<file path="config.mk">
export PLATFORM = ihp-sg13g2
export DESIGN_NAME = queued_memory_controller
export DESIGN_NICKNAME = d
export VERILOG_FILES = /design/src/rtl/queued_memory_controller.sv
export SDC_FILE = /design/constraint.sdc
export NUM_CORES = 1
export LEC_CHECK = 0
export ABC_AREA = 1
export CAP_MARGIN = 20
export CORE_MARGIN = 24
export CORE_UTILIZATION = 62
export DETAILED_ROUTE_END_ITERATION = 16
export DONT_BUFFER_PORTS = 1
export GPL_TIMING_DRIVEN = 1
export HOLD_SLACK_MARGIN = 0.12
export PLACE_DENSITY = 0.87
export SLEW_MARGIN = 20
export SYNTH_ARGS = -nofsm -noshare
export SYNTH_HDL_FRONTEND = slang
export SYNTH_SLANG_ARGS = --single-unit
</file>
<file path="constraint.sdc">
create_clock -name clk -period 2.7 [get_ports clk]
set_clock_uncertainty 0.05 [all_clocks]
set_input_delay 0.54 -clock clk [delete_from_list [all_inputs] [get_ports clk]]
set_output_delay 0.54 -clock clk [all_outputs]
set_load 0.1 [all_outputs]
</file>
<file path="src/rtl/queued_memory_controller.sv">
// Queued host-to-memory bridge.
// Host strobes post read/write requests into a request FIFO; a two-state
// memory FSM issues them one at a time with a ready/timeout handshake, and
// read data lands in a response FIFO drained through data-register reads.
// Memory handshake: the controller holds mem_cs plus one of mem_read or
// mem_write (with address/data) stable until mem_ready pulses for one cycle
// or the wait counter expires; each transaction is followed by at least one
// IDLE cycle with the strobes low.
module queued_memory_controller #(
   parameter int DW      = 16,
   parameter int AW      = 16,
   parameter int DEPTH   = 4,
   parameter int TIMEOUT = 15
) (
   input  logic          clk,
   input  logic          rst,
   input  logic          cs,
   input  logic          read,
   input  logic          write,
   input  logic          sreg,
   input  logic          dreg,
   input  logic [AW-1:0] host_addr_bus,
   input  logic [DW-1:0] host_wdata,
   output logic [DW-1:0] host_data_bus,
   input  logic          mem_ready,
   input  logic [DW-1:0] mem_data_bus,
   output logic [AW-1:0] mem_addr_bus,
   output logic [DW-1:0] mem_wdata,
   output logic          mem_cs,
   output logic          mem_read,
   output logic          mem_write,
   output logic          intr,
   output logic          dbg_state_o
);

   localparam int PW = $clog2(DEPTH);
   localparam int CW = PW + 1;
   localparam int TW = $clog2(TIMEOUT);
   localparam int EW = 1 + AW + DW;

   typedef enum logic {ST_IDLE, ST_BUSY} state_t;

   state_t          state_q, state_d;
   logic [TW-1:0]   tcnt_q, tcnt_d;
   logic            read_q, write_q;
   logic            mem_cs_q, mem_cs_d, mem_read_q, mem_read_d, mem_write_q, mem_write_d;
   logic [AW-1:0]   mem_addr_q, mem_addr_d;
   logic [DW-1:0]   mem_wdata_q, mem_wdata_d;
   logic [DW-1:0]   host_data_q, host_data_d;
   logic            ovf_q, ovf_d, to_q, to_d, cerr_q, cerr_d;

   logic [EW-1:0]   req_mem [DEPTH];
   logic [PW-1:0]   req_wptr_q, req_rptr_q;
   logic [CW-1:0]   req_cnt_q, req_cnt_d;
   logic [DW-1:0]   rsp_mem [DEPTH];
   logic [PW-1:0]   rsp_wptr_q, rsp_rptr_q;
   logic [CW-1:0]   rsp_cnt_q, rsp_cnt_d;

   // Host command decode (edge-detected strobes, level-held qualifiers)
   logic          rd_rise, wr_rise, rd_cmd, wr_cmd, no_qual;
   logic          req_push_req, req_push, req_pop, req_full, req_nonempty;
   logic          rsp_push, rsp_pop, rsp_empty, rsp_full;
   logic          sreg_rd, dreg_rd, ovf_set, to_set, cerr_set;
   logic [EW-1:0] req_head, req_entry;
   logic [DW-1:0] status;

   assign rd_rise      = read & ~read_q;
   assign wr_rise      = write & ~write_q;
   assign rd_cmd       = rd_rise & ~wr_rise;
   assign wr_cmd       = wr_rise & ~rd_rise;
   assign no_qual      = ~sreg & ~dreg;
   assign sreg_rd      = rd_cmd & sreg & ~dreg;
   assign dreg_rd      = rd_cmd & dreg & ~sreg;
   assign req_push_req = (rd_cmd | wr_cmd) & no_qual;
   assign req_full     = (req_cnt_q == CW'(DEPTH));
   assign req_nonempty = (req_cnt_q != '0);
   assign req_push     = req_push_req & ~req_full;
   assign ovf_set      = req_push_req & req_full;
   assign cerr_set     = (rd_rise & wr_rise) | (rd_cmd & sreg & dreg) | (wr_cmd & ~no_qual);
   assign rsp_empty    = (rsp_cnt_q == '0);
   assign rsp_full     = (rsp_cnt_q == CW'(DEPTH));
   assign rsp_pop      = dreg_rd & ~rsp_empty;
   assign req_entry    = {wr_cmd, host_addr_bus, wr_cmd ? host_wdata : {DW{1'b0}}};
   assign req_head     = req_mem[req_rptr_q];

   // Memory FSM next state and registered memory-bus outputs
   always_comb begin
      state_d     = state_q;
      tcnt_d      = tcnt_q;
      mem_cs_d    = mem_cs_q;
      mem_read_d  = mem_read_q;
      mem_write_d = mem_write_q;
      mem_addr_d  = mem_addr_q;
      mem_wdata_d = mem_wdata_q;
      req_pop     = 1'b0;
      rsp_push    = 1'b0;
      to_set      = 1'b0;
      case (state_q)
         ST_IDLE: begin
            // A read is only issued when its response has somewhere to go
            if (req_nonempty && (req_head[EW-1] || !rsp_full)) begin
               state_d     = ST_BUSY;
               req_pop     = 1'b1;
               mem_addr_d  = req_head[AW+DW-1:DW];
               mem_wdata_d = req_head[DW-1:0];
               mem_cs_d    = 1'b1;
               mem_read_d  = ~req_head[EW-1];
               mem_write_d = req_head[EW-1];
               tcnt_d      = '0;
            end
         end
         ST_BUSY: begin
            if (mem_ready) begin
               state_d     = ST_IDLE;
               rsp_push    = mem_read_q & ~rsp_full;
               mem_cs_d    = 1'b0;
               mem_read_d  = 1'b0;
               mem_write_d = 1'b0;
            end else if (tcnt_q == TW'(TIMEOUT - 1)) begin
               state_d     = ST_IDLE;
               to_set      = 1'b1;
               mem_cs_d    = 1'b0;
               mem_read_d  = 1'b0;
               mem_write_d = 1'b0;
            end else begin
               tcnt_d = tcnt_q + TW'(1);
            end
         end
         default: state_d = ST_IDLE;
      endcase
   end

   // Status word, register-read mux, sticky errors and FIFO occupancy
   always_comb begin
      status        = '0;
      status[0]     = ~rsp_empty;
      status[1]     = req_full;
      status[2]     = (state_q == ST_BUSY) | req_nonempty;
      status[3]     = ovf_q;
      status[4]     = to_q;
      status[5]     = cerr_q;
      status[8 +: CW] = rsp_cnt_q;

      host_data_d = host_data_q;
      if (sreg_rd)      host_data_d = status;
      else if (dreg_rd) host_data_d = rsp_empty ? '0 : rsp_mem[rsp_rptr_q];

      // A new error on the same edge as the acknowledge keeps the bit set
      ovf_d  = ovf_set  | (ovf_q  & ~cs);
      to_d   = to_set   | (to_q   & ~cs);
      cerr_d = cerr_set | (cerr_q & ~cs);

      req_cnt_d = req_cnt_q;
      case ({req_push, req_pop})
         2'b10:   req_cnt_d = req_cnt_q + CW'(1);
         2'b01:   req_cnt_d = req_cnt_q - CW'(1);
         default: req_cnt_d = req_cnt_q;
      endcase
      rsp_cnt_d = rsp_cnt_q;
      case ({rsp_push, rsp_pop})
         2'b10:   rsp_cnt_d = rsp_cnt_q + CW'(1);
         2'b01:   rsp_cnt_d = rsp_cnt_q - CW'(1);
         default: rsp_cnt_d = rsp_cnt_q;
      endcase
   end

   // Control and pointer registers with asynchronous reset
   always_ff @(posedge clk or posedge rst) begin
      if (rst) begin
         state_q     <= ST_IDLE;
         tcnt_q      <= '0;
         read_q      <= 1'b0;
         write_q     <= 1'b0;
         mem_cs_q    <= 1'b0;
         mem_read_q  <= 1'b0;
         mem_write_q <= 1'b0;
         mem_addr_q  <= '0;
         mem_wdata_q <= '0;
         host_data_q <= '0;
         ovf_q       <= 1'b0;
         to_q        <= 1'b0;
         cerr_q      <= 1'b0;
         req_wptr_q  <= '0;
         req_rptr_q  <= '0;
         req_cnt_q   <= '0;
         rsp_wptr_q  <= '0;
         rsp_rptr_q  <= '0;
         rsp_cnt_q   <= '0;
      end else begin
         state_q     <= state_d;
         tcnt_q      <= tcnt_d;
         read_q      <= read;
         write_q     <= write;
         mem_cs_q    <= mem_cs_d;
         mem_read_q  <= mem_read_d;
         mem_write_q <= mem_write_d;
         mem_addr_q  <= mem_addr_d;
         mem_wdata_q <= mem_wdata_d;
         host_data_q <= host_data_d;
         ovf_q       <= ovf_d;
         to_q        <= to_d;
         cerr_q      <= cerr_d;
         req_cnt_q   <= req_cnt_d;
         rsp_cnt_q   <= rsp_cnt_d;
         if (req_push) req_wptr_q <= req_wptr_q + PW'(1);
         if (req_pop)  req_rptr_q <= req_rptr_q + PW'(1);
         if (rsp_push) rsp_wptr_q <= rsp_wptr_q + PW'(1);
         if (rsp_pop)  rsp_rptr_q <= rsp_rptr_q + PW'(1);
      end
   end

   // FIFO storage; contents are meaningless outside the occupied window
   always_ff @(posedge clk) begin
      if (req_push) req_mem[req_wptr_q] <= req_entry;
      if (rsp_push) rsp_mem[rsp_wptr_q] <= mem_data_bus;
   end

   assign host_data_bus = host_data_q;
   assign mem_addr_bus  = mem_addr_q;
   assign mem_wdata     = mem_wdata_q;
   assign mem_cs        = mem_cs_q;
   assign mem_read      = mem_read_q;
   assign mem_write     = mem_write_q;
   assign intr          = ~rsp_empty | ovf_q | to_q | cerr_q;
   assign dbg_state_o   = (state_q == ST_BUSY);

endmodule

</file>
# Word-level counts from Yosys, hierarchy flattened
# Memory sizes are Yosys's and may differ from the RTL's.
# Index checks and enable logic that the tools add are counted.
# W data, S select, Z words.
op_classes:
  add_sub_neg: 9
  n_eq_ne: 11
  n_mux: 32
  bitwise_logic: 43
  n_reduce_logical: 11
ops:
  columns: ["op", "count"]
  rows:
  - ["$mux W16", 4]
  - ["$and A1 B1 Y1", 20]
  - ["$mux W1", 18]
  - ["$not A1 Y1", 13]
  - ["$mux W4", 3]
  - ["$pmux W3 S2", 2]
  - ["$or A1 B1 Y1", 10]
  - ["$add A2 B1 Y2 const B", 4]
  - ["$pmux W1 S2", 4]
  - ["$pmux W4 S2", 1]
  - ["$add A3 B1 Y3 const B", 2]
  - ["$eq A3 B3 Y1 const B", 2]
  - ["$ne A2 B2 Y1 const B", 3]
  - ["$reduce_bool A2 Y1", 3]
  - ["$sub A3 B1 Y3 const B", 2]
  - ["$add A4 B1 Y4 const B", 1]
  - ["$eq A2 B1 Y1 const B", 2]
  - ["$eq A2 B2 Y1 const B", 2]
  - ["$eq A4 B4 Y1 const B", 1]
  - ["$reduce_and A2 Y1", 2]
  - ["$logic_not A3 Y1", 1]
  - ["$ne A3 B2 Y1 const B", 1]
  - ["$reduce_and A3 Y1", 1]
  - ["$reduce_bool A3 Y1", 1]
  - ["other kinds (3)", 3]
word_totals:
  regBits: 75
  mem_bits_rw: 196
  inputBits: 56
  wordCells: 127
  mem_count: 2
mem_list:
  columns: ["memory", "words", "word_bits", "rd", "rd_ports_with_merged_regs", "wr", "line", "rtl"]
  rows:
  - ["req_mem", 4, 33, 1, 0, 1, "52", "logic [EW-1:0] req_mem [DEPTH];"]
  - ["rsp_mem", 4, 16, 1, 0, 1, "55", "logic [DW-1:0] rsp_mem [DEPTH];"]

# Logic depth before layout (Yosys ltp)
# Gate-level depths: netlist of run 1.
depth:
  depth_word: 9
  ltp_mapped: 13
  depth_no_buf: 11

# Worst setup path before layout of run 1
# No wires, ideal clock.
synth_path:
  path_kind: "input to register"
  start: "input write"
  end: "memory req_mem[1][10] in the netlist's numbering"
  t_arrival_ps: 1410
  required_time_ps: 2520
  path_slack_ps: 1110
  stages: 11
  n_path_buf: 2
  cell_sequence: "nor2b_2 -> nand2_2 -> nand2b_2 -> nand2_2 -> nor2b_2 -> inv_2 -> nor2_2 -> nand2_2 -> buf_4 -> buf_4 -> o21ai_1"
synth_via:
  elab_chain_cells: 8
synth_lines:
  columns: ["element", "line", "rtl"]
  rows:
  - ["start: declaration", "19", "input logic write,"]
  - ["$and A1 B1 Y1 (*)", "68", "assign wr_rise = write & ~write_q;"]
  - ["$not A1 Y1", "69", "assign rd_cmd = rd_rise & ~wr_rise;"]
  - ["$and A1 B1 Y1", "69", null]
  - ["$or A1 B1 Y1", "74", "assign req_push_req = (rd_cmd | wr_cmd) & no_qual;"]
  - ["$and A1 B1 Y1", "74", null]
  - ["$and A1 B1 Y1", "77", "assign req_push = req_push_req & ~req_full;"]
  - ["$mux W1", "214", "if (req_push) req_mem[req_wptr_q] <= req_entry;"]
  - ["$mux W1 (not written as such)", "214", null]
  - ["end: declaration", "52", null]
# Mark *: on every way between the ends. The rest lies on a longest branch, timed or not.

# Worst setup path after layout of run 1
layout_path:
  start: "register state_q (netlist: dbg_state_o)"
  end: "register mem_wdata_q[12] (netlist: mem_wdata[12])"
layout_via:
  elab_chain_cells: 2
layout_lines:
  columns: ["element", "line", "rtl"]
  rows:
  - ["start: declaration", "43", "state_t state_q, state_d;"]
  - ["start signal: assignment", "190", "state_q <= state_d;"]
  - ["$not A1 Y1 (no line)", null, null]
  - ["$reduce_and A2 Y1 (no line)", null, null]
  - ["end signal: assignment", "198", "mem_wdata_q <= mem_wdata_d;"]
  - ["end: declaration", "48", "logic [DW-1:0] mem_wdata_q, mem_wdata_d;"]
# No other way between the ends.
# A chain may end at the register's enable or synchronous reset.

==> metrics.md, run 1 <==
| Metric | Value |
|---|---|
| FF+latch count, synth | `approximately 270` |
| XOR/XNOR share of the synthesized area | `0.007216` |
| Die Y-Extent | `about 240 µm` |
| Commonest non-fill, non-tap cell in the layout | `nand2_1` |
| Total Neg Setup Slack | `0 ns` |
| HP Start | `write` |
| Initial antenna violation count | `0` |
| IO buf count | `0` |
| Worst EP arrival | `2.17 ns` |
| Post-CTS Hold Buffers | `0` |
| Worst-path clk slew | `roughly 0.03 ns` |
| Max_slew headroom | `0.7693` |
| Setup CP Type | `reg2reg` |
| Unrepaired setup endpoints after global routing | `false` |
| Post-synthesis compound-gate area fraction | `0.1619` |
| GP Congestion | `around 0.5` |
| Combinational Power Share | `0.188` |
| Power per cell area | `around 600 nW/µm²` |
| Avg WL per Cell | `~26 µm` |
| Worst-case vdd ir drop | `approximately 0.035 V` |
| Worst r2r path cells | `8` |
| Antenna-violating nets left | `0` |
| Pre-antenna DRT Iters | `5` |
| Mux contribution to synthesized area | `0.02788` |
| CTS Sinks | `271` |
| Via count | `roughly 9600` |
| Final instance area | `25710 µm²` |
| Total track usage | `0.09634` |
| H-tree Lvls | `3` |
| Int Pwr | `11.00 mW` |
| Worst Hold End | `write_q` |
| Total grt overflow | `0` |
| DRC Markers | `0` |
| Worst skew pair latency | `approximately 0.30 ns` |
| Vias per cell | `around 6` |
| Sw Pwr | `~4.4 mW` |
| Avg Inst Size Synth | `between 15 and 20 µm²` |
| Maxcap violations | `0` |
| Max Slew Vio Count | `0` |
| Yosys Warn Count | `1` |
| Deepest clock path buffer count | `3` |
| Min-Delay Path Depth | `0` |
| Largest net degree at the start of global routing | `9` |
| Register area share after synthesis | `0.6000` |
| Number of buffers created by CTS | `43` |
| Setup Viol. Count Final | `0` |
| Leak | `between 700 and 800 nW` |
| Final Critical Period | `2.039 ns` |
| Synth top area share | `0.6000` |
| Seq pwr share | `0.581` |
| Initial Utilization | `0.6333` |
| DR WL Metal4 | `~2.1 mm` |
| Clock power share | `0.231` |
| Final hold vios | `0` |
| Fmax | `slightly below 500 MHz` |
| Post-Syn Instances | `1298` |
| Layout cell share with drive strength beyond 1 | `0.04482` |
| Area leader, netlist | `dfrbpq_1` |
| Metal2 wire length | `between 20 and 25 mm` |
| Crit Path Max Fanout | `8` |
| Die Width | `between 200 and 250 µm` |
| Pins over their fanout limit | `0` |
| Hold WS | `between 0.2 and 0.25 ns` |
| Fraction of power spent switching nets | `0.2864` |
| First-pass GRT wire length | `approximately 64 mm` |
| Worst r2r src | `dbg_state_o` |
| Post-synthesis simple-gate area fraction | `0.1386` |
| Tightest Pin Transition | `around 0.58 ns` |
| Final WS setup | `0.6609 ns` |
| Layout area overhead | `16.20%` |
| Clk root buf | `buf_8` |
| Core region area | `34940 µm²` |
| Largest cells by area after synthesis | `dfrbpq_1 60%, o21ai_1 11%, nand2_1 10%` |
| WL Metal3 | `about 17 mm` |
| CP Capture Type | `register` |
| Critical path launch point type | `register` |
| Number of global-route vias before repair | `9472` |
| Final wirelength | `slightly above 40 mm` |
| PostCTS Resize Cnt | `0` |
| Drt initial violations | `just under 700` |
| Final instance count without filler cells | `1584` |
| Worst Path Required | `around 2.8 ns` |
| Full die area | `56130 µm²` |
| Status | `finished, final reports clean` |
| Well Taps | `0` |
| Mapped Area | `approximately 22000 µm²` |
| Nets | `approximately 1600` |
| # Post-CTS Setup Buffers | `0` |
| Hold crit path type | `in2reg` |
| CTS tree | `done` |
| Worst slack, placed | `0.6608 ns` |
| I/O pins | `about 110` |
| Diodes inserted | `0` |
| Placed insts | `roughly 1500` |
| Post-synthesis cell type count | `27` |
| Post-Place Cell Area | `between 20000 and 25000 µm²` |
| Largest family of logic cells by synthesized area | `compound AO/OA/AOI/OAI gates` |
| Final period utilization | `0.7552` |
| R2r setup slk | `~0.66 ns` |
| RR Endpoint | `mem_wdata[12]` |
| DP HPWL | `between 30 and 40 mm` |
| Most frequent cells in the layout | `310 x nand2_1, 271 x dfrbpq_1, 264 x o21ai_1, 196 x tiehi, 122 x buf_1` |
| FP Rows | `49` |
-- power by group through the flow --
stage	logic, mW	registers, mW	clock network [mW]
finish	2.90	8.95	3.56
global route	3.25	9.07	3.71
CTS	2.87	8.97	3.58
detailed placement	2.80	8.99	0
global placement	2.65	8.94	0
floorplan	2.16	8.78	0
-- metal layers --
layer   global-route usage  vias up  part of all wire
Metal1                   -     4868                 -
Metal2              0.2520     4430              0.54
Metal3              0.1403      344              0.41
Metal4            0.005799        2             0.051
Metal5                   0        -                 0
-- cell families after synthesis --
family          count (synthesis)
simple gates                  398
compound gates                384
flops                         271
buf+inv                       199
mux                            34
xor+xnor                       11
other cells                     1
-- flip-flops by register name (all words and copies together) (netlist names), 2 cells and up --
name	flops
req_mem	132
rsp_mem	64
host_data_bus	16
mem_addr_bus	16
mem_wdata	16
tcnt_q	4
req_cnt_q	3
rsp_cnt_q	3
req_rptr_q	2
req_wptr_q	2
rsp_rptr_q	2
rsp_wptr_q	2
-- through the flow --
step / utilization / total power, mW
6_report: 0.7359 / 15.41
5_1_grt: 0.7359 / 16.02
3_5_place_dp: 0.6778 / 11.79
2_1_floorplan: - / 10.94
3_3_place_gp: 0.6778 / 11.59
4_1_cts: 0.7359 / 15.41
-- synthesized netlist by cell type --
library cell    n
nand2_2         7
a22oi_1        48
inv_2           3
nand2b_2        1
nor2_1         16
nand4_1         2
mux2_1         34
nand2b_1       36
buf_4          19
nand2_1       310
tiehi           1
a21o_1          2
nand3b_1        2
nor2b_1         2
a21oi_1        69
nor2_2          4
inv_1         110
nor3_1          4
nor2b_2         2
buf_1          47
nand3_1        11
xnor2_1        11
dfrbpq_1      271
a221oi_1        1
buf_2          20
o21ai_1       264
and3_1          1
-- worst max-delay path, cell delays in order, from the launching register on --
cell	delay [ns]
dfrbpq_1	0.17
buf_1	0.35
inv_1	0.20
nand3_1	0.44
buf_1	0.23
buf_1	0.16
buf_1	0.18
nand2_1	0.09
o21ai_1	0.06
-- final cells by class --
cell class / count / area [µm²]
sequential: 271 / 13280
fill: 1387 / 9226
multi-input combinational: 827 / 7426
clock buffer: 49 / 2027
tie: 196 / 1422
timing repair buffer: 127 / 936.2
inverter: 113 / 620.5
clock inverter: 1 / 5.443
-- how the worst max path moves through the flow --
stage / from / endpoint / slack (ns) / cells after the start
4_1_cts: dbg_state_o / mem_wdata[14] / 0.70 / 7
2_1_floorplan: rst / cerr_q / 0.60 / 1
5_1_grt: dbg_state_o / mem_wdata[14] / 0.54 / 7
3_5_place_dp: write / req_mem[0][25] / 0.66 / 12
3_3_place_gp: dbg_state_o / mem_addr_bus[7] / 0.75 / 7
6_report: dbg_state_o / mem_wdata[12] / 0.66 / 8
No activity file was read; power rests on OpenSTA's default activity.
==> inputs of run 2 (changes only) <==
- clock period: 2.7 -> 2 ns (I/O delays scaled with it)
==> metrics.md, run 2 (same netlist as run 1, synthesis figures left out) <==
| Metric | Value |
|---|---|
| Seq pwr share | `0.581 (about the same)` |
| CTS tree | `done` |
| Maxcap violations | `0 (unchanged)` |
| Leak | `748.2 nW (-2.3%)` |
| Total grt overflow | `0 (unchanged)` |
| Combinational Power Share | `0.189 (about the same)` |
| Antenna-violating nets left | `0 (unchanged)` |
| Full die area | `56130 µm² (unchanged)` |
| Pins over their fanout limit | `0 (unchanged)` |
| Critical path launch point type | `register` |
| Deepest clock path buffer count | `3 (unchanged)` |
| Unrepaired setup endpoints after global routing | `false` |
| Number of buffers created by CTS | `43 (unchanged)` |
| Final wirelength | `40.88 mm (-0.47%)` |
| Fillers | `1427 (+2.9%)` |
| Fmax | `a little over 600 MHz` |
| Slowest stage delay, CP | `0.30 ns (-0.14 ns)` |
| Reg area | `13280 µm² (unchanged)` |
| Number of global-route vias before repair | `9439 (-0.35%)` |
| IO buf count | `0 (unchanged)` |
| Worst EP arrival | `1.18 ns (-0.99 ns)` |
| Clock power share | `0.231 (about the same)` |
| First-pass GRT wire length | `64.02 mm (-0.28%)` |
| Worst skew pair latency | `0.30 ns (about the same)` |
| Avg WL per Cell | `25.60 µm (-1.3%)` |
| Tightest Pin Transition | `0.5113 ns (-0.06719 ns)` |
| Status | `finished, final reports clean` |
| Crit-path leading delay family | `buffers and inverters` |
| Setup CP Type | `reg2out` |
| Pre-antenna DRT Iters | `4 (-1)` |
| Setup Viol. Count Final | `0 (unchanged)` |
| DP HPWL | `30.40 mm (-0.44%)` |
| Die Y-Extent | `236.9 µm (unchanged)` |
| Worst-case vdd ir drop | `0.01493 V (-58%)` |
| Max Slew Vio Count | `0 (unchanged)` |
| Die Width | `236.9 µm (unchanged)` |
| Max_slew headroom | `0.7961 (+0.02680)` |
| Diodes inserted | `0 (unchanged)` |
| Finished Core Util | `0.7411 (+0.005141)` |
| GP Congestion | `0.5034 (+0.96%)` |
| DRC Markers | `0 (unchanged)` |
| Sw Pwr | `5.913 mW (+34%)` |
| CTS Sinks | `271 (unchanged)` |
| Worst-path clk slew | `0.02 ns (about the same)` |
| Most frequent CP cell | `nand2_1` |
| FP Rows | `49 (unchanged)` |
| Via count | `9568 (-0.79%)` |
| Final hold vios | `0 (unchanged)` |
| Worst Path Required | `1.55 ns (-1.28 ns)` |
| Layout cell share with drive strength beyond 1 | `0.05385 (+0.009028)` |
| Fraction of power spent switching nets | `0.2844 (-0.001975)` |
| Drt initial violations | `595 (-13%)` |
| Total track usage | `0.09624 (-0.0001039)` |
| Vias per cell | `5.991 (-1.6%)` |
| H-tree Lvls | `3 (unchanged)` |
| Hold crit path type | `in2reg` |
| Clk root buf | `buf_8` |
| Final Critical Period | `around 1.6 ns` |
| Commonest non-fill, non-tap cell in the layout | `nand2_1` |
| CP Capture Type | `primary output` |
| Core region area | `34940 µm² (unchanged)` |
| Int Pwr | `14.87 mW (+35%)` |
| Well Taps | `0 (unchanged)` |
| Power per cell area | `802.8 nW/µm² (+34%)` |
| Initial Utilization | `0.6333 (unchanged)` |
| Crit Path Max Fanout | `5 (-3)` |
| Worst path cell trace | `nor2_1 -> nand2_1 -> inv_1 -> nand2_1 -> buf_1` |
| Initial antenna violation count | `0 (unchanged)` |
| Total Neg Setup Slack | `0 ns (unchanged)` |
| Critical path's slowest cell | `buf_1` |
| Pwr Total | `20.79 mW (+35%)` |
| I/O pins | `109 (unchanged)` |
| Layout area overhead | `17.01%` |
| Multi-input logic area | `7426 µm² (unchanged)` |
| Final period utilization | `0.8134` |
| Nets | `1648 (+0.80%)` |
| Biggest register | `req_mem` |
| Most frequent cells in the layout | `310 x nand2_1, 271 x dfrbpq_1, 264 x o21ai_1, 196 x tiehi, 117 x buf_1` |
| Largest net degree at the start of global routing | `9 (unchanged)` |
| R2r setup slk | `0.38 ns (-0.28 ns)` |
| Crit path buffers/inverters | `2 (-3)` |
| Largest regs | `req_mem x132, rsp_mem x64` |
| Number of flip-flops in the largest register | `132 (unchanged)` |
[run 2: changes by cell type in the layout (fill, tap and decap cells not counted)]
cell	delta
buf_1	-5
dlygate4sd3_1	+3
buf_8	+1
buf_2	+11
buf_4	+3
[run 2: worst reg2reg max path: cells and delay by family, from the launching register on]
kind | cells | stage delay (ns)
buf+inv | 4 | 0.78
flops | 1 | 0.26
mux | 1 | 0.20
compound gates | 2 | 0.20
[run 2: power groups by stage]
stage | combinational (mW) | clock, mW | sequential (mW)
after floorplan | 2.91 | 0 | 11.9
after global placement | 3.61 | 0 | 12.1
after detailed placement | 3.80 | 0 | 12.1
after CTS | 3.88 | 4.83 | 12.1
after global routing | 4.38 | 5.01 | 12.2
final | 3.92 | 4.80 | 12.1
[run 2: repair_timing]
action	in CTS	in global routing
gates resized for setup	0	0
endpoints found under the hold margin	3	0
setup buffers	0	0
hold buffers	3	0
setup endpoints to repair	0	0
[run 2: worst paths after layout]
path                                 from                to  cells past startpoint
max reg2reg                 req_rptr_q[0]  mem_addr_bus[11]                      7
min reg2reg                req_mem[3][32]    req_mem[3][32]                      2
min in group asynchronous             rst            read_q                      1
max in group asynchronous             rst     mem_wdata[10]                      3
max                          rsp_cnt_q[0]              intr                      5
min                                  dreg            cerr_q                      2
[run 2: area by class of cell]
| type | count | share of cell area |
|---|---|---|
| Multi-Input combinational cell | 827 | 0.2868 |
| Clock buffer | 49 | 0.07827 |
| Tie cell | 196 | 0.05494 |
| Timing Repair Buffer | 140 | 0.04309 |
| Inverter | 113 | 0.02396 |
| Sequential cell | 271 | 0.5127 |
| Clock inverter | 1 | 0.0002102 |
[run 2: routing by layer]
layer | part of all wire | track usage | wire [µm]
Metal3 | 0.42 | 0.1441 | 17160
Metal4 | 0.039 | 0.001254 | 1613
Metal2 | 0.54 | 0.2512 | 22080
Metal5 | 0.00071 | 0 | 29
[run 2: metrics by stage]
step                hold slack (ns)  std cells  worst slack, ns  area, µm²
finish                       0.1699       1597           0.3732      25890
floorplan                    0.2113       1493          0.03765      23540
detailed placement           0.2287       1544           0.1518      23810
CTS                          0.1403       1597           0.3619      25890
global route                 0.1330       1597           0.2508      25890
global placement             0.2214       1543           0.2789      23800
==> inputs of run 3 (changes only) <==
- ABC_AREA: 1 -> 0
- CORE_UTILIZATION: 62 -> 61
- PLACE_DENSITY: 0.87 -> 0.86
- clock period: 2 -> 1.7 ns (I/O delays scaled with it)
==> metrics.md, run 3 <==
| Metric | Value |
|---|---|
| Leak | `794.5 nW (+6.2%)` |
| Setup Viol. Count Final | `0 (unchanged)` |
| First-pass GRT wire length | `56.50 mm (-12%)` |
| Unrepaired setup endpoints after global routing | `false` |
| FP Rows | `49 (unchanged)` |
| Crit path buffers/inverters | `1 (-1)` |
| Final Critical Period | `about 1.5 ns` |
| Worst-path clk slew | `0.03 ns (about the same)` |
| CTS Sinks | `271 (unchanged)` |
| Fmax | `652.8 MHz` |
| Worst EP arrival | `1.14 ns (-0.04 ns)` |
| Main synth FF type | `dfrbpq_1` |
| CTS tree | `done` |
| Diodes inserted | `0 (unchanged)` |
| Deepest clock path buffer count | `3 (unchanged)` |
| Final instance count without filler cells | `1173 (-27%)` |
| Register area share after synthesis | `0.6060 (+0.005984)` |
| Nets | `1224 (-26%)` |
| Total Neg Setup Slack | `0 ns (unchanged)` |
| Yosys Warn Count | `1 (unchanged)` |
| Setup CP Type | `reg2out` |
| Initial antenna violation count | `0 (unchanged)` |
| Avg WL per Cell | `31.52 µm (+23%)` |
| Die Y-Extent | `237.5 µm (+0.25%)` |
| Max_slew headroom | `0.7626 (-0.03351)` |
| Hold crit path type | `in2reg` |
| Mapped Area | `21910 µm² (-0.99%)` |
| Initial Utilization | `0.6255 (-0.007875)` |
| Full die area | `56410 µm² (+0.50%)` |
| Max Slew Vio Count | `0 (unchanged)` |
| Number of buffers created by CTS | `43 (unchanged)` |
| Tightest Pin Transition | `0.5953 ns (+0.08402 ns)` |
| Crit-path leading delay family | `simple AND/OR/NAND/NOR gates` |
| Avg Inst Size Synth | `25.53 µm² (+50%)` |
| Maxcap violations | `0 (unchanged)` |
| Critical path's slowest cell | `dfrbpq_1` |
| List of most frequent post-synthesis cells | `271 x dfrbpq_1, 149 x mux2_1, 107 x nand2_1` |
| Post-Syn Instances | `858 (-34%)` |
| Die Width | `237.5 µm (+0.25%)` |
| Crit Path Max Fanout | `8 (+3)` |
| H-tree Lvls | `3 (unchanged)` |
| Post-synthesis cell type count | `37 (+37%)` |
| Pre-antenna DRT Iters | `4 (unchanged)` |
| Synth top area share | `0.6060 (+0.005984)` |
| Slowest stage delay, CP | `0.25 ns (-0.05 ns)` |
| Worst Path Required | `1.31 ns (-0.24 ns)` |
| Multi-input logic area | `7450 µm² (+0.32%)` |
| Via count | `7168 (-25%)` |
| DP HPWL | `27.16 mm (-11%)` |
| Pins over their fanout limit | `0 (unchanged)` |
| Antenna-violating nets left | `0 (unchanged)` |
| Final wirelength | `36.98 mm (-9.5%)` |
| Largest cells by area after synthesis | `dfrbpq_1 61%, mux2_1 12%, mux4_1 8.5%` |
| Core region area | `35030 µm² (+0.25%)` |
| Count leader, synth | `dfrbpq_1` |
| Biggest register | `req_mem` |
| Power per cell area | `991.6 nW/µm² (+24%)` |
| Well Taps | `0 (unchanged)` |
| GP Congestion | `0.4783 (-5.0%)` |
| Vias per cell | `6.111 (+2.0%)` |
| Status | `finished, final reports clean` |
| Largest net degree at the start of global routing | `9 (unchanged)` |
| Total grt overflow | `0 (unchanged)` |
| Final hold vios | `0 (unchanged)` |
| CP Capture Type | `primary output` |
| DRC Markers | `0 (unchanged)` |
| Worst path cell trace | `nor3_1 -> nand2_1 -> buf_2` |
| Worst-case vdd ir drop | `0.01277 V (-14%)` |
| Hold WS | `0.1463 ns (-0.02364 ns)` |
| Most frequent cells in the layout | `271 x dfrbpq_1, 196 x tiehi, 149 x mux2_1, 107 x nand2_1, 77 x o21ai_1` |
| Worst skew pair latency | `0.30 ns (about the same)` |
| Drt initial violations | `390 (-34%)` |
| Placed insts | `1086 (-30%)` |
| Layout area overhead | `17.50%` |
| Fillers | `1317 (-7.7%)` |
| Commonest non-fill, non-tap cell in the layout | `dfrbpq_1` |
| Clk root buf | `buf_8` |
| Final period utilization | `0.9011` |
| Number of global-route vias before repair | `7608 (-19%)` |
| Layout cell share with drive strength beyond 1 | `0.08184 (+0.02799)` |
| Number of flip-flops in the largest register | `132 (unchanged)` |
| IO buf count | `0 (unchanged)` |
| I/O pins | `109 (unchanged)` |
| Critical path launch point type | `register` |
| Total track usage | `0.08705 (-0.009195)` |
| Largest regs | `req_mem x132, rsp_mem x64` |
| Reg area | `13280 µm² (unchanged)` |
| FF+latch count, synth | `271 (unchanged)` |
| Area leader, netlist | `dfrbpq_1` |
| PostCTS Resize Cnt | `0 (unchanged)` |
==> run 3: changes by cell type in the layout (fill, tap and decap cells not counted), sizes merged, moves of 28 or more <==
cell / before / now
a21oi: 69 / 11
inv: 114 / 22
nand2: 317 / 108
mux2: 34 / 165
mux4: 0 / 49
a22oi: 48 / 20
dlygate4sd3: 3 / 37
nand2b: 37 / 5
buf: 186 / 148
o21ai: 264 / 77
==> run 3: worst register-to-register path: cells and delay by family (launching register included) <==
kind | cells | stage delay, ns
DFF | 1 | 0.26
AOI/OAI and AO/OA | 1 | 0.20
muxes | 2 | 0.52
buffers and inverters | 2 | 0.37
==> run 3: logic make-up (layout without fill, tap and decap cells) <==
logic type,count (synthesis),in the layout,share of synthesized area
AOI/OAI and AO/OA,110,110,0.04808
xor gates and xnor gates,14,14,0.009276
buffers and inverters,87,207,0.05367
DFF,271,271,0.6060
muxes,214,214,0.2232
other,1,196,0.0003313
and+or+nand+nor,161,161,0.05946
==> run 3: power by group <==
part / internal [mW] / switching (mW)
clock: 3.79 / 1.88
sequential: 12.2 / 2.93
combinational: 3.00 / 1.77
==> run 3: stage by stage <==
| stage | cell area [µm²] | total power [mW] | utilization | worst slack (ns) |
|---|---|---|---|---|
| floorplan | 23330 | 18.83 | - | 0.1085 |
| global placement | 23100 | 19.62 | 0.6594 | 0.1604 |
| detailed placement | 23110 | 19.83 | 0.6596 | 0.07517 |
| CTS | 25710 | 25.59 | 0.7340 | 0.1101 |
| global route | 25740 | 26.34 | 0.7349 | 0.02572 |
| finish | 25740 | 25.53 | 0.7349 | 0.1681 |
==> run 3: metal layers <==
layer   track usage  vias up  wire length, µm
Metal1            -     3759                -
Metal2       0.2218     3314            20380
Metal3       0.1356       95            16110
Metal4            0        0              483
Metal5            0        -                0
==> run 3: final cells by class <==
type | instances | share of cell area
flip-flops and latches | 271 | 0.5157
multi-input cells | 499 | 0.2894
clock buffers | 49 | 0.07873
repair buffers | 136 | 0.05617
tie cells | 196 | 0.05526
inverters | 21 | 0.004511
clock inverters | 1 | 0.0002114
==> run 3: repair_timing <==
action                     CTS  global route
hold endpoints to repair   130             2
setup buffers                0             0
hold buffers                35             2
setup endpoints to repair    0             0
==> run 3: final timing paths <==
kind	startpoint	to	slack, ns	cells past startpoint
worst max-delay path	rsp_cnt_q[0]	intr	0.17	3
worst min-delay path	mem_data_bus[9]	rsp_mem[3][9]	0.15	1
worst max register to register	req_rptr_q[0]	mem_wdata[6]	0.17	5
worst min register to register	req_mem[2][0]	req_mem[2][0]	0.23	2
max in group asynchronous	rst	host_data_bus[15]	0.90	3
min in group asynchronous	rst	mem_addr_bus[0]	0.35	2
